**src/rtl/seq_writeback_regfile_if.sv**
```systemverilog
// Commit bus from the SEQ datapath into the writeback stage / register file.
interface seq_writeback_regfile_if #(
  parameter int unsigned WIDTH = 64
);
  logic [3:0]       icode;
  logic [3:0]       rA;
  logic [3:0]       rB;
  logic             cnd;
  logic [WIDTH-1:0] valE;
  logic [WIDTH-1:0] valM;
  logic             hlt;
  logic             invalid_instruction;
  logic             invalid_instruction_address;
  logic             dmem_error;

  modport master (
    output icode, rA, rB, cnd, valE, valM,
           hlt, invalid_instruction, invalid_instruction_address, dmem_error
  );

  modport slave (
    input  icode, rA, rB, cnd, valE, valM,
           hlt, invalid_instruction, invalid_instruction_address, dmem_error
  );
endinterface

```
**src/rtl/seq_writeback_regfile.sv**
```systemverilog
// Y86-64 SEQ writeback stage with 15-entry architectural register file and sticky status.
// Optional macro WB_WRITE_COUNT_EN adds a saturating committed-write counter.
module seq_writeback_regfile #(
  parameter int unsigned WIDTH     = 64,
  parameter int unsigned RSP_INDEX = 4
) (
  input  logic             clk,
  input  logic             rst,
  seq_writeback_regfile_if.slave bus,
  output logic [WIDTH-1:0] reg0,
  output logic [WIDTH-1:0] reg1,
  output logic [WIDTH-1:0] reg2,
  output logic [WIDTH-1:0] reg3,
  output logic [WIDTH-1:0] reg4,
  output logic [WIDTH-1:0] reg5,
  output logic [WIDTH-1:0] reg6,
  output logic [WIDTH-1:0] reg7,
  output logic [WIDTH-1:0] reg8,
  output logic [WIDTH-1:0] reg9,
  output logic [WIDTH-1:0] regA,
  output logic [WIDTH-1:0] regB,
  output logic [WIDTH-1:0] regC,
  output logic [WIDTH-1:0] regD,
  output logic [WIDTH-1:0] regE,
  output logic [2:0]       stat,
  output logic             halted,
  output logic [3:0]       dstE,
  output logic [3:0]       dstM
`ifdef WB_WRITE_COUNT_EN
  ,
  output logic [31:0]      write_count
`endif
);

  localparam int unsigned NREGS = 15;
  localparam logic [3:0]  RNONE = 4'hF;

  typedef enum logic [2:0] {
    S_AOK = 3'd1,
    S_HLT = 3'd2,
    S_ADR = 3'd3,
    S_INS = 3'd4
  } stat_t;

  stat_t            state;
  logic [WIDTH-1:0] regs [NREGS];
  logic             any_event;
  logic             commit_ok;
  logic             we_e;
  logic             we_m;

  // Destination decode from the committing instruction
  always_comb begin
    dstE = RNONE;
    dstM = RNONE;
    unique case (bus.icode)
      4'h2:                      dstE = bus.cnd ? bus.rB : RNONE;
      4'h3, 4'h6:                dstE = bus.rB;
      4'h8, 4'h9, 4'hA, 4'hB:    dstE = 4'(RSP_INDEX);
      default:                   dstE = RNONE;
    endcase
    unique case (bus.icode)
      4'h5, 4'hB:                dstM = bus.rA;
      default:                   dstM = RNONE;
    endcase
  end

  // Writes only while AOK and no halt/error is being raised this cycle;
  // a dstE colliding with dstM is dropped so the M write lands alone.
  assign any_event = bus.hlt | bus.invalid_instruction |
                     bus.invalid_instruction_address | bus.dmem_error;
  assign commit_ok = (state == S_AOK) & ~any_event;
  assign we_m      = commit_ok & (dstM != RNONE);
  assign we_e      = commit_ok & (dstE != RNONE) & ~(we_m & (dstE == dstM));

  // Register file storage
  always_ff @(posedge clk or posedge rst) begin
    if (rst) begin
      for (int i = 0; i < int'(NREGS); i++) regs[i] <= '0;
    end else begin
      for (int i = 0; i < int'(NREGS); i++) begin
        if (we_e && dstE == 4'(i)) regs[i] <= bus.valE;
        if (we_m && dstM == 4'(i)) regs[i] <= bus.valM;
      end
    end
  end

  // Sticky status machine; ADR outranks INS outranks HLT
  always_ff @(posedge clk or posedge rst) begin
    if (rst) begin
      state  <= S_AOK;
      halted <= 1'b0;
    end else begin
      unique case (state)
        S_AOK: begin
          if (bus.invalid_instruction_address || bus.dmem_error) begin
            state  <= S_ADR;
            halted <= 1'b1;
          end else if (bus.invalid_instruction) begin
            state  <= S_INS;
            halted <= 1'b1;
          end else if (bus.hlt) begin
            state  <= S_HLT;
            halted <= 1'b1;
          end
        end
        S_HLT, S_ADR, S_INS: begin
          state  <= state;
          halted <= 1'b1;
        end
        default: begin
          state  <= S_AOK;
          halted <= 1'b0;
        end
      endcase
    end
  end

  assign stat = state;

  assign reg0 = regs[0];
  assign reg1 = regs[1];
  assign reg2 = regs[2];
  assign reg3 = regs[3];
  assign reg4 = regs[4];
  assign reg5 = regs[5];
  assign reg6 = regs[6];
  assign reg7 = regs[7];
  assign reg8 = regs[8];
  assign reg9 = regs[9];
  assign regA = regs[10];
  assign regB = regs[11];
  assign regC = regs[12];
  assign regD = regs[13];
  assign regE = regs[14];

`ifdef WB_WRITE_COUNT_EN
  logic [32:0] count_sum;

  assign count_sum = 33'(write_count) + 33'(we_e) + 33'(we_m);

  // Saturating count of register writes that actually land
  always_ff @(posedge clk or posedge rst) begin
    if (rst) begin
      write_count <= '0;
    end else begin
      write_count <= count_sum[32] ? 32'hFFFF_FFFF : count_sum[31:0];
    end
  end
`endif

endmodule
```
**src/flat_wrapper.sv**
```systemverilog
// flat-port wrapper written by rule: the top's interface ports become plain ports
module seq_writeback_regfile_flat 
#(
  parameter int unsigned WIDTH     = 64,
  parameter int unsigned RSP_INDEX = 4
)
  (clk, rst, reg0, reg1, reg2, reg3, reg4, reg5, reg6, reg7, reg8, reg9, regA, regB, regC, regD, regE, stat, halted, dstE, dstM, bus_icode, bus_rA, bus_rB, bus_cnd, bus_valE, bus_valM, bus_hlt, bus_invalid_instruction, bus_invalid_instruction_address, bus_dmem_error);
  seq_writeback_regfile_if #(.WIDTH(WIDTH)) bus_i ();
  input  logic clk;
  input  logic rst;
  output logic [WIDTH-1:0] reg0;
  output logic [WIDTH-1:0] reg1;
  output logic [WIDTH-1:0] reg2;
  output logic [WIDTH-1:0] reg3;
  output logic [WIDTH-1:0] reg4;
  output logic [WIDTH-1:0] reg5;
  output logic [WIDTH-1:0] reg6;
  output logic [WIDTH-1:0] reg7;
  output logic [WIDTH-1:0] reg8;
  output logic [WIDTH-1:0] reg9;
  output logic [WIDTH-1:0] regA;
  output logic [WIDTH-1:0] regB;
  output logic [WIDTH-1:0] regC;
  output logic [WIDTH-1:0] regD;
  output logic [WIDTH-1:0] regE;
  output logic [2:0] stat;
  output logic halted;
  output logic [3:0] dstE;
  output logic [3:0] dstM;
  input wire logic [$bits(bus_i.icode)-1:0] bus_icode;
  input wire logic [$bits(bus_i.rA)-1:0] bus_rA;
  input wire logic [$bits(bus_i.rB)-1:0] bus_rB;
  input wire logic [$bits(bus_i.cnd)-1:0] bus_cnd;
  input wire logic [$bits(bus_i.valE)-1:0] bus_valE;
  input wire logic [$bits(bus_i.valM)-1:0] bus_valM;
  input wire logic [$bits(bus_i.hlt)-1:0] bus_hlt;
  input wire logic [$bits(bus_i.invalid_instruction)-1:0] bus_invalid_instruction;
  input wire logic [$bits(bus_i.invalid_instruction_address)-1:0] bus_invalid_instruction_address;
  input wire logic [$bits(bus_i.dmem_error)-1:0] bus_dmem_error;
  assign bus_i.icode = bus_icode;
  assign bus_i.rA = bus_rA;
  assign bus_i.rB = bus_rB;
  assign bus_i.cnd = bus_cnd;
  assign bus_i.valE = bus_valE;
  assign bus_i.valM = bus_valM;
  assign bus_i.hlt = bus_hlt;
  assign bus_i.invalid_instruction = bus_invalid_instruction;
  assign bus_i.invalid_instruction_address = bus_invalid_instruction_address;
  assign bus_i.dmem_error = bus_dmem_error;
  seq_writeback_regfile #(.WIDTH(WIDTH), .RSP_INDEX(RSP_INDEX)) u_core (.clk(clk), .rst(rst), .bus(bus_i), .reg0(reg0), .reg1(reg1), .reg2(reg2), .reg3(reg3), .reg4(reg4), .reg5(reg5), .reg6(reg6), .reg7(reg7), .reg8(reg8), .reg9(reg9), .regA(regA), .regB(regB), .regC(regC), .regD(regD), .regE(regE), .stat(stat), .halted(halted), .dstE(dstE), .dstM(dstM));
endmodule
```
**config.mk**
```make
export PLATFORM = ihp-sg13g2
export DESIGN_NAME = seq_writeback_regfile_flat
export DESIGN_NICKNAME = d
export VERILOG_FILES = /design/src/rtl/seq_writeback_regfile_if.sv /design/src/rtl/seq_writeback_regfile.sv /design/src/flat_wrapper.sv
export SDC_FILE = /design/constraint.sdc
export NUM_CORES = 2
export LEC_CHECK = 0
export BUFFER_PORTS_ARGS = -buffer_cell sg13g2_buf_2
export CAP_MARGIN = 30
export CORE_MARGIN = 20
export CORE_UTILIZATION = 45
export CTS_CLUSTER_DIAMETER = 80
export DETAILED_ROUTE_END_ITERATION = 8
export GPL_TIMING_DRIVEN = 0
export PLACE_DENSITY = 0.74
export SKIP_LAST_GASP = 1
export SLEW_MARGIN = 20
export SYNTH_ARGS = -nofsm -noshare
export SYNTH_HDL_FRONTEND = slang
export SYNTH_SLANG_ARGS = --single-unit
```
**constraint.sdc**
```tcl
create_clock -name clk -period 19.26 [get_ports clk]
set_clock_uncertainty 0.2 [all_clocks]
set_input_delay 1.926 -clock clk [delete_from_list [all_inputs] [get_ports clk]]
set_output_delay 1.926 -clock clk [all_outputs]
set_load 0.1 [all_outputs]
```
**ihp-sg13g2_excerpts/config.mk**
```make
# From ihp-sg13g2/config.mk (excerpt)
# The design's config.mk overrides what is set with ?=.
export DONT_USE_CELLS += \
sg13g2_lgcp_1 \
sg13g2_sighold \
sg13g2_slgcp_1 \
sg13g2_dfrbp_2
export IO_PLACER_V ?= Metal2
export IO_PLACER_H ?= Metal3
export CORE_MARGIN ?= 17.5
export PLACE_DENSITY ?= 0.65
export MIN_ROUTING_LAYER    ?= Metal2
export MAX_ROUTING_LAYER    ?= Metal5
```
**ihp-sg13g2_excerpts/tech.lef**
```lef
# From ihp-sg13g2/lef/sg13g2_tech.lef (excerpt)
LAYER Metal1
  TYPE ROUTING ;
  DIRECTION HORIZONTAL ;
  PITCH 0.42 ;
  WIDTH 0.16 ;
END Metal1
LAYER Metal2
  TYPE ROUTING ;
  DIRECTION VERTICAL ;
  PITCH 0.48 ;
  WIDTH 0.20 ;
END Metal2
LAYER Metal3
  TYPE ROUTING ;
  DIRECTION HORIZONTAL ;
  PITCH 0.42 ;
  WIDTH 0.20 ;
END Metal3
LAYER Metal4
  TYPE ROUTING ;
  DIRECTION VERTICAL ;
  PITCH 0.48 ;
  WIDTH 0.20 ;
END Metal4
LAYER Metal5
  TYPE ROUTING ;
  DIRECTION HORIZONTAL ;
  PITCH 0.42 ;
  WIDTH 0.20 ;
END Metal5
# From ihp-sg13g2/lef/sg13g2_stdcell.lef (excerpt)
SITE CoreSite
  CLASS CORE ;
  SIZE 0.48 BY 3.78 ;
END CoreSite
```
**ihp-sg13g2_excerpts/setRC.tcl**
```tcl
# From ihp-sg13g2/setRC.tcl (excerpt)
# kohm/um and pF/um, for estimates until the routed wires are extracted.
set_layer_rc -layer Metal2 -resistance 2.53519E-03 -capacitance 1.69121E-04
set_layer_rc -layer Metal3 -resistance 1.54329E-03 -capacitance 1.82832E-04
set_layer_rc -layer Metal4 -resistance 6.31424E-04 -capacitance 1.66454E-04
set_layer_rc -layer Metal5 -resistance 6.84051E-04 -capacitance 8.57431E-05
set_wire_rc -signal -resistance 2.07259E-03 -capacitance 1.73072E-04
set_wire_rc -clock -resistance 2.48603E-03 -capacitance 1.44812E-04
```
**ihp-sg13g2_excerpts/cells.lib**
```liberty
/* Parts of the Liberty data used for synthesis and timing (excerpt, values as in the source).
   Cells: for some kinds of gate, the type with the most instances after synthesis. Some cells of
   the worst setup path after synthesis are included. Some of that path's arcs have their delay
   table, with only the index points near the path's slews and loads. The other tables are samples,
   cut to their first index points. Everything else is left out. */
/* ihp-sg13g2/lib/sg13g2_stdcell_typ_1p20V_25C.lib */
library (sg13g2_stdcell_typ_1p20V_25C) {
  delay_model : table_lookup;
  capacitive_load_unit (1,pf);
  leakage_power_unit : "1pW";
  time_unit : "1ns";
  voltage_unit : "1V";
  input_threshold_pct_fall : 50;
  input_threshold_pct_rise : 50;
  nom_temperature : 25;
  nom_voltage : 1.2;
  output_threshold_pct_fall : 50;
  output_threshold_pct_rise : 50;
  slew_lower_threshold_pct_fall : 20;
  slew_lower_threshold_pct_rise : 20;
  slew_upper_threshold_pct_fall : 80;
  slew_upper_threshold_pct_rise : 80;
  operating_conditions (sg13g2_stdcell_typ_1p20V_25C) {
    process : 1;
    temperature : 25;
    voltage : 1.2;
  }
  lu_table_template (TIMING_DELAY_7x7ds1) {
    variable_1 : input_net_transition;
    variable_2 : total_output_net_capacitance;
  }
  power_lut_template (passive_POWER_7x1ds1) {
    variable_1 : input_transition_time;
  }
  cell (sg13g2_a21oi_1) {
    area : 9.072;
    cell_leakage_power : 114.477;
    pin (Y) {
      direction : "output";
      function : "!((A1*A2)+B1)";
    }
    pin (A1) {
      direction : "input";
      capacitance : 0.00301392;
      rise_capacitance : 0.00298592;
      fall_capacitance : 0.00304192;
    }
    pin (A2) {
      direction : "input";
      capacitance : 0.00304949;
      rise_capacitance : 0.00309582;
      fall_capacitance : 0.00300316;
    }
    pin (B1) {
      direction : "input";
      capacitance : 0.00287829;
      rise_capacitance : 0.0029488;
      fall_capacitance : 0.00280779;
    }
  }
  cell (sg13g2_buf_2) {
    area : 9.072;
    pin (X) {
      direction : "output";
      function : "A";
      timing () {
        related_pin : "A";
        timing_sense : positive_unate;
        timing_type : combinational;
        cell_rise (TIMING_DELAY_7x7ds1) {
          index_1 ("0.0186, 0.0966, 0.174");
          index_2 ("0.001, 0.0468, 0.078");
          values ( \
            "0.0560683, 0.126202, 0.169967", \
            "0.0935084, 0.164723, 0.20844", \
            "0.117733, 0.190429, 0.234213" \
          );
        }
      }
    }
    pin (A) {
      direction : "input";
      capacitance : 0.00261926;
      rise_capacitance : 0.002663;
      fall_capacitance : 0.00257552;
    }
  }
  cell (sg13g2_buf_8) {
    area : 23.5872;
    pin (X) {
      direction : "output";
      function : "A";
      timing () {
        related_pin : "A";
        timing_sense : positive_unate;
        timing_type : combinational;
        cell_fall (TIMING_DELAY_7x7ds1) {
          index_1 ("0.0186, 0.0966, 0.174");
          index_2 ("0.001, 0.1872");
          values ( \
            "0.0630408, 0.128584", \
            "0.100198, 0.166951", \
            "0.124937, 0.193854" \
          );
        }
      }
    }
    pin (A) {
      direction : "input";
      capacitance : 0.00856578;
      rise_capacitance : 0.00870885;
      fall_capacitance : 0.00842272;
    }
  }
  cell (sg13g2_dfrbpq_1) {
    area : 48.9888;
    cell_leakage_power : 510.516;
    pin (Q) {
      direction : "output";
      function : "IQ";
    }
    pin (CLK) {
      direction : "input";
      capacitance : 0.00276968;
      rise_capacitance : 0.00296935;
      fall_capacitance : 0.00253673;
      internal_power () {
        rise_power (passive_POWER_7x1ds1) {
          index_1 ("0.0186, 0.0966");
          values ( \
            "0.0110468, 0.0106605" \
          );
        }
      }
    }
    pin (D) {
      direction : "input";
      capacitance : 0.00141962;
      rise_capacitance : 0.00140953;
      fall_capacitance : 0.00142972;
    }
    pin (RESET_B) {
      direction : "input";
      capacitance : 0.00508666;
      rise_capacitance : 0.00509659;
      fall_capacitance : 0.00507838;
    }
    ff (IQ,IQN) {
      clear : "RESET_B'";
      clocked_on : "CLK";
      next_state : "D";
    }
  }
  cell (sg13g2_mux2_1) {
    area : 18.144;
    cell_leakage_power : 246.339;
    pin (X) {
      direction : "output";
      function : "(!S*A0)+(S*A1)";
    }
    pin (A0) {
      direction : "input";
      capacitance : 0.00278055;
      rise_capacitance : 0.00282301;
      fall_capacitance : 0.00273808;
    }
    pin (A1) {
      direction : "input";
      capacitance : 0.00288461;
      rise_capacitance : 0.0029269;
      fall_capacitance : 0.00284232;
    }
    pin (S) {
      direction : "input";
      capacitance : 0.00505031;
      rise_capacitance : 0.00509659;
      fall_capacitance : 0.00500403;
    }
  }
  cell (sg13g2_nand4_1) {
    area : 10.8864;
    pin (Y) {
      direction : "output";
      function : "!(A*B*C*D)";
      timing () {
        related_pin : "B";
        timing_sense : negative_unate;
        timing_type : combinational;
        cell_fall (TIMING_DELAY_7x7ds1) {
          index_1 ("0.0186, 0.0966");
          index_2 ("0.0648, 0.108");
          values ( \
            "0.573904, 0.912287", \
            "0.607289, 0.945852" \
          );
        }
      }
    }
    pin (A) {
      direction : "input";
      capacitance : 0.00287103;
      rise_capacitance : 0.00290247;
      fall_capacitance : 0.00283958;
    }
    pin (B) {
      direction : "input";
      capacitance : 0.00301034;
      rise_capacitance : 0.00310698;
      fall_capacitance : 0.00291369;
    }
    pin (C) {
      direction : "input";
      capacitance : 0.00302907;
      rise_capacitance : 0.00313842;
      fall_capacitance : 0.00291972;
    }
    pin (D) {
      direction : "input";
      capacitance : 0.00299934;
      rise_capacitance : 0.00312127;
      fall_capacitance : 0.00287742;
    }
  }
  cell (sg13g2_o21ai_1) {
    area : 9.072;
    pin (Y) {
      direction : "output";
      function : "!((A1+A2)*B1)";
      timing () {
        related_pin : "A2";
        timing_sense : negative_unate;
        timing_type : combinational;
        cell_rise (TIMING_DELAY_7x7ds1) {
          index_1 ("0.0186, 0.0966, 0.174");
          index_2 ("0.001, 0.0234");
          values ( \
            "0.0584838, 0.216364", \
            "0.0878974, 0.251992", \
            "0.108542, 0.286795" \
          );
        }
      }
    }
    pin (A1) {
      direction : "input";
      capacitance : 0.00337155;
      rise_capacitance : 0.00346418;
      fall_capacitance : 0.00327892;
    }
    pin (A2) {
      direction : "input";
      capacitance : 0.0033406;
      rise_capacitance : 0.00352754;
      fall_capacitance : 0.00315366;
    }
    pin (B1) {
      direction : "input";
      capacitance : 0.00320963;
      rise_capacitance : 0.00329962;
      fall_capacitance : 0.00311964;
    }
  }
}
```
Word level (Yosys, flattened, before mapping). Cells that the tools add are included.

Equal/unequal tests: 44. Multiplexer cells: 41. Bitwise logic cells: 11. Reduce and logical (&&, ||, !) cells: 53.

Operators by type and width (number): 64-bit 2-to-1 mux (30); 4-bit equality test (second input constant) (18); 4-bit by 3-bit equality test with 1-bit output (second input constant) (10); 1-bit logical AND (30); 2-bit nonzero test (15); 4-bit by 2-bit equality test with 1-bit output (second input constant) (6); 4-bit != test (second input constant) (3); 4-bit case mux with 3 select lines (1); 3-bit 2-to-1 mux (3); 4-bit by 1-bit equality test with 1-bit output (second input constant) (2); 4-bit zero test (2); 4-bit 2-to-1 mux (2); 3-bit by 2-bit equality test with 1-bit output (second input constant) (2); 3-bit case mux with 2 select lines (1); 1-bit bitwise AND (5); 4-bit equality test (1); 2-bit OR reduction (2); 4-bit OR reduction (1); 3-bit by 1-bit equality test with 1-bit output (second input constant) (1); 3-bit equality test (second input constant) (1); 1-bit 2-to-1 mux (3); 1-bit NOT (3); 1-bit bitwise OR (3); 3-bit OR reduction (1); other kinds (3) (3).

Register bits after elaboration: 964. Input bits: 147. Word-level logic and storage cells: 166.

Logic depth before layout (Yosys ltp).
Word-level depth: 12. Mapped depth: 11. Gate-level depth less buffers: 6.

Worst setup path before layout. No wires, ideal clock.

Path type: in2out. Start: input bus_icode[3]. End: output dstE[0]. Arrival time: 3117 ps. Setup slack: 14017 ps. Stages: 5. Buffers on the path: 3. Cells stage by stage: buf_8 > buf_8 > o21ai_1 > buf_2 > nand4_1.

Cells in the longest elaborated chain, start to end: 3. Elaborated cells between the ends (all ways): 10. Those cells by class: eq/ne: 7; mux: 1; reduce/logical: 2.

RTL lines: start, declared (line flat_wrapper.sv:30) `input wire logic [$bits(bus_i.icode)-1:0] bus_icode;`; 4-bit equality test (tied with other cells) (line seq_writeback_regfile.sv:56) `unique case (bus.icode)`; 4-bit OR reduction / 2-bit OR reduction (equally long branches) (line seq_writeback_regfile.sv:56); 4-bit case mux with 3 select lines (*) (line seq_writeback_regfile.sv:56); end, declared (line flat_wrapper.sv:28) `output logic [3:0] dstE;`.

Every way passes the cells marked *; elsewhere a longest branch is shown, timed or not.

Worst setup path in the final report.
Start: input bus_icode[0]. End: output dstM[0].

Cells in the longest elaborated chain, start to end: 3. Elaborated cells between the ends (all ways): 4. Those cells by class: eq/ne: 2; mux: 1; reduce/logical: 1.

RTL lines: 4-bit by 3-bit equality test with 1-bit output / 4-bit equality test (equally long branches) (line seq_writeback_regfile.sv:62) `unique case (bus.icode)`; 2-bit OR reduction (*) (line seq_writeback_regfile.sv:62); 4-bit 2-to-1 mux (*) (line seq_writeback_regfile.sv:62); end, declared (line flat_wrapper.sv:29) `output logic [3:0] dstM;`.

Marked as above.

Use of the excerpt's cells after synthesis.
Instances and area: dfrbpq_1 (number 964, area 47225.2 µm²); mux2_1 (number 832, area 15095.8 µm²); a21oi_1 (number 420, area 3810.2 µm²); buf_2 (number 227, area 2059.3 µm²); nand4_1 (number 100, area 1088.6 µm²); buf_8 (number 54, area 1273.7 µm²); o21ai_1 (number 6, area 54.4 µm²); types not in the excerpt (28) (number 2080, area 21605.2 µm²); total (number 4683, area 92212.5 µm²).

Worst setup path after synthesis, arc by arc. No wires, ideal clock.

Path type: in2out. Arrival at the input port: 1.9260 ns.

Arcs: buf_8 (pins A -> X, edges fall -> fall, input slew 0.0000 ns, output load 0.0157 pF, cell delay 0.0593 ns, output arrival 1.9853 ns); buf_8 (pins A -> X, edges fall -> fall, input slew 0.0209 ns, output load 0.0299 pF, cell delay 0.0743 ns, output arrival 2.0596 ns); o21ai_1 (pins A2 -> Y, edges fall -> rise, input slew 0.0268 ns, output load 0.0027 pF, cell delay 0.0733 ns, output arrival 2.1330 ns); buf_2 (pins A -> X, edges rise -> rise, input slew 0.0645 ns, output load 0.0157 pF, cell delay 0.1008 ns, output arrival 2.2338 ns); nand4_1 (pins B -> Y, edges rise -> fall, input slew 0.0452 ns, output load 0.1028 pF, cell delay 0.8830 ns, output arrival 3.1169 ns).

Arrival time: 3.1169 ns. Data required time: 17.1340 ns. Setup slack: 14.0171 ns.

==> impl_metrics.env <==
export IMPL_worstPathCellList="buf_2 -> buf_8 -> buf_1 -> nor2b_1 -> a22oi_1 -> buf_2 -> buf_8 -> buf_1 -> buf_4 -> buf_1 -> nand2b_1 -> buf_2"
export IMPL_clock_sinks=964
export IMPL_hold_violations=0
export IMPL_ir_worst_vdd_mv=1.603
export IMPL_die_h_microns=492.7
export IMPL_rrSetupSlack_ps=16190
export IMPL_min_path_type="reg2reg"
export IMPL_r2r_end="u_core.regD[30]"
export IMPL_r2r_cells=13
export IMPL_fin_nets=6711
export IMPL_post_cts_resized=0
export IMPL_fmax_mhz=172.7
export IMPL_drtIter0Drc=5564
export IMPL_clockBufferDepth=4
export IMPL_p_per_area_mw_per_mm2=43.45
export IMPL_nWellTaps=0
export IMPL_cts_setup_buffers=0
export IMPL_hold_buffers=0
export IMPL_crit_slowest_cell="buf_2"
export IMPL_worstPathRequired_ps=17130
export IMPL_p_leak_nw=6409
export IMPL_synthesis_nets=4830
export IMPL_fillers=10560
export IMPL_reg2reg_from="u_core.stat[2]"
export IMPL_area_growth_pct=24.63
export IMPL_ys_types=35
export IMPL_syn_area_sq_mm=0.09222
export IMPL_synth_seq_cells=964
export IMPL_cts_max_level=5
export IMPL_synth_most_common_cell="dfrbpq_1"
export IMPL_drv_fanout=1
export IMPL_drc=0
export IMPL_crit_path_max_fanout=8
export IMPL_first_global_vias=48880
export IMPL_wirelength_microns=388900
export IMPL_vias=51060
export IMPL_core_area_sq_mm=0.2034
export IMPL_grt_max_degree=17
export IMPL_maxSlewHeadroom=0.6991
export IMPL_synthTopCellsByArea="dfrbpq_1 (51%), mux2_1 (16%), a221oi_1 (6.1%)"
export IMPL_ios=1119
export IMPL_clock_latency_ps=410
export IMPL_cp_start_kind="primary input"
export IMPL_tightest_slew_ps=754.5
export IMPL_place_area_sq_mm=0.1064
export IMPL_avgRoutedWirePerCell_microns=59.05
export IMPL_netlist_instances=4683
export IMPL_clockRootBuffer="buf_16"
export IMPL_period_share=0.3006
export IMPL_grt_pass1_wl_microns=511600
export IMPL_hp_start="u_core.reg7[62]"
export IMPL_crit_arrival_ps=3660
export IMPL_rows=119
export IMPL_utilization=0.5651
export IMPL_firstDrtPassIters=5
export IMPL_die_area_sq_mm=0.2427
export IMPL_final_max_slew_violation_count=0
export IMPL_status="finished, violations left"
export IMPL_overflow=0
export IMPL_synth_warnings=1
export IMPL_worst_path_buf_inv=9
export IMPL_rsz0062_at_grt="no"
export IMPL_cp_top_family="buffers and inverters"
export IMPL_critical_path_max_stage_delay_ps=240
export IMPL_finalSetupViolations=0
export IMPL_drv_cap=0
export IMPL_synth_ff_type="dfrbpq_1"
export IMPL_end_kind="output pin"
export IMPL_port_buffer_count=979
export IMPL_cts_tree="built"
export IMPL_via_per_inst=7.753
export IMPL_violations="fanout limit"
export IMPL_antenna_found_initial=9
export IMPL_ys_seq_area_frac=0.5121
export IMPL_start_util=0.4534
export IMPL_path_class="in2out"
export IMPL_cts_buffers=178
export IMPL_final_layout_size_suffix_gt1_frac=0.2460
export IMPL_synth_top_area_frac=0.5121
export IMPL_tns_ps=0
export IMPL_holdPathStages=2
export IMPL_min_to="u_core.reg7[62]"
export IMPL_dp_hpwl_microns=318600
export IMPL_gp_congestion=0.6274
export IMPL_dieWidth_microns=492.7
export IMPL_antenna_left=0
export IMPL_avgSynthCellArea_sq_um=19.69
export IMPL_min_period_ps=5789
export IMPL_yosys_area_top_type="dfrbpq_1"
export IMPL_design_area_sq_mm=0.1149
export IMPL_clk_pin_slew_ps=20
export IMPL_synthTopCellsByCount="dfrbpq_1 (964), mux2_1 (832), a21oi_1 (420)"
export IMPL_grt_usage=0.1982
==> tightest hold or removal path: stages (launching register included) <==
cell,delay [ps]
dfrbpq_1,170
nand2_1,40
a22oi_1,50
==> how the worst max path moves through the flow <==
stage	from	end	slack, ps	cells after the start
6_report	bus_icode[0]	dstM[0]	13470	12
4_1_cts	bus_icode[0]	dstM[0]	13540	12
5_1_grt	bus_icode[0]	dstM[0]	13470	12
3_5_place_dp	bus_icode[0]	dstM[0]	13550	12
3_3_place_gp	rst	u_core.reg6[50]	-6210	2
2_1_floorplan	rst	u_core.halted	790	1
==> cells by family (layout without fill, tap and decap cells) <==
group | count (synthesis) | count (layout) | share of synthesized area
flops | 964 | 964 | 0.5121
mux | 832 | 832 | 0.1637
other cells | 0 | 1 | 0
simple gates | 775 | 775 | 0.08689
compound gates | 1103 | 1103 | 0.1395
buf+inv | 1009 | 2911 | 0.09781
==> stage by stage <==
step / cells / power (mW) / hold WS, ps / setup slack (ps)
after global placement: 5662 / 3.047 / 79.67 / -6208
after global routing: 6585 / 5.048 / 102.9 / 13470
after floorplan: 4683 / 2.912 / 147.0 / 785.4
after CTS: 6585 / 4.955 / 92.08 / 13540
final: 6586 / 4.994 / 93.06 / 13470
after detailed placement: 6384 / 2.882 / 83.57 / 13550
==> placed cells by master (no fill, tap or decap), types with 4 or more instances in the layout <==
master    Yosys  final
a21oi_1     420    420
nand2b_1      7      7
o21ai_1       6      6
nor2_1        6      6
buf_1       284   1005
dfrbpq_1    964    964
nor4_2        9      9
buf_2       227   1206
and3_2       30     30
buf_4       111    111
a21o_1      129    129
buf_16        5    189
nand3_1       8      8
a221oi_1    385    385
inv_1       327    332
or3_1        40     40
nand4_1     100    100
or2_1         8      8
mux2_1      832    832
nand3b_1     94     94
inv_2         1      4
nor2b_1      10     10
and3_1       75     75
nor4_1        8      8
nand2_1     130    130
nor3_1        6      6
buf_8        54     61
and2_1      234    234
a22oi_1     163    163
==> layout make-up <==
| cell class | count | area [sq um] | area share |
|---|---|---|---|
| multi-input cells | 2710 | 35970 | 0.3130 |
| repair buffers | 1701 | 14140 | 0.1230 |
| clock inverters | 11 | 81.65 | 0.0007104 |
| flip-flops and latches | 964 | 47230 | 0.4109 |
| clock buffers | 190 | 8488 | 0.07385 |
| plain buffers | 681 | 7232 | 0.06293 |
| diodes | 1 | 5.443 | 0.00004736 |
| inverters | 328 | 1787 | 0.01555 |
==> per-layer routing <==
layer	wire length, microns	part of all wire	global-route usage
Metal3	177900	0.46	0.3280
Metal5	5339	0.014	0.006743
Metal2	161600	0.42	0.4276
Metal4	44070	0.11	0.04229
==> where the power goes <==
part,internal (mW),switching [mW]
Clock,1.42,0.702
Combinational,0.0465,0.179
Sequential,2.64,0.00229
Note: power is estimated with default switching activity, not from simulation.
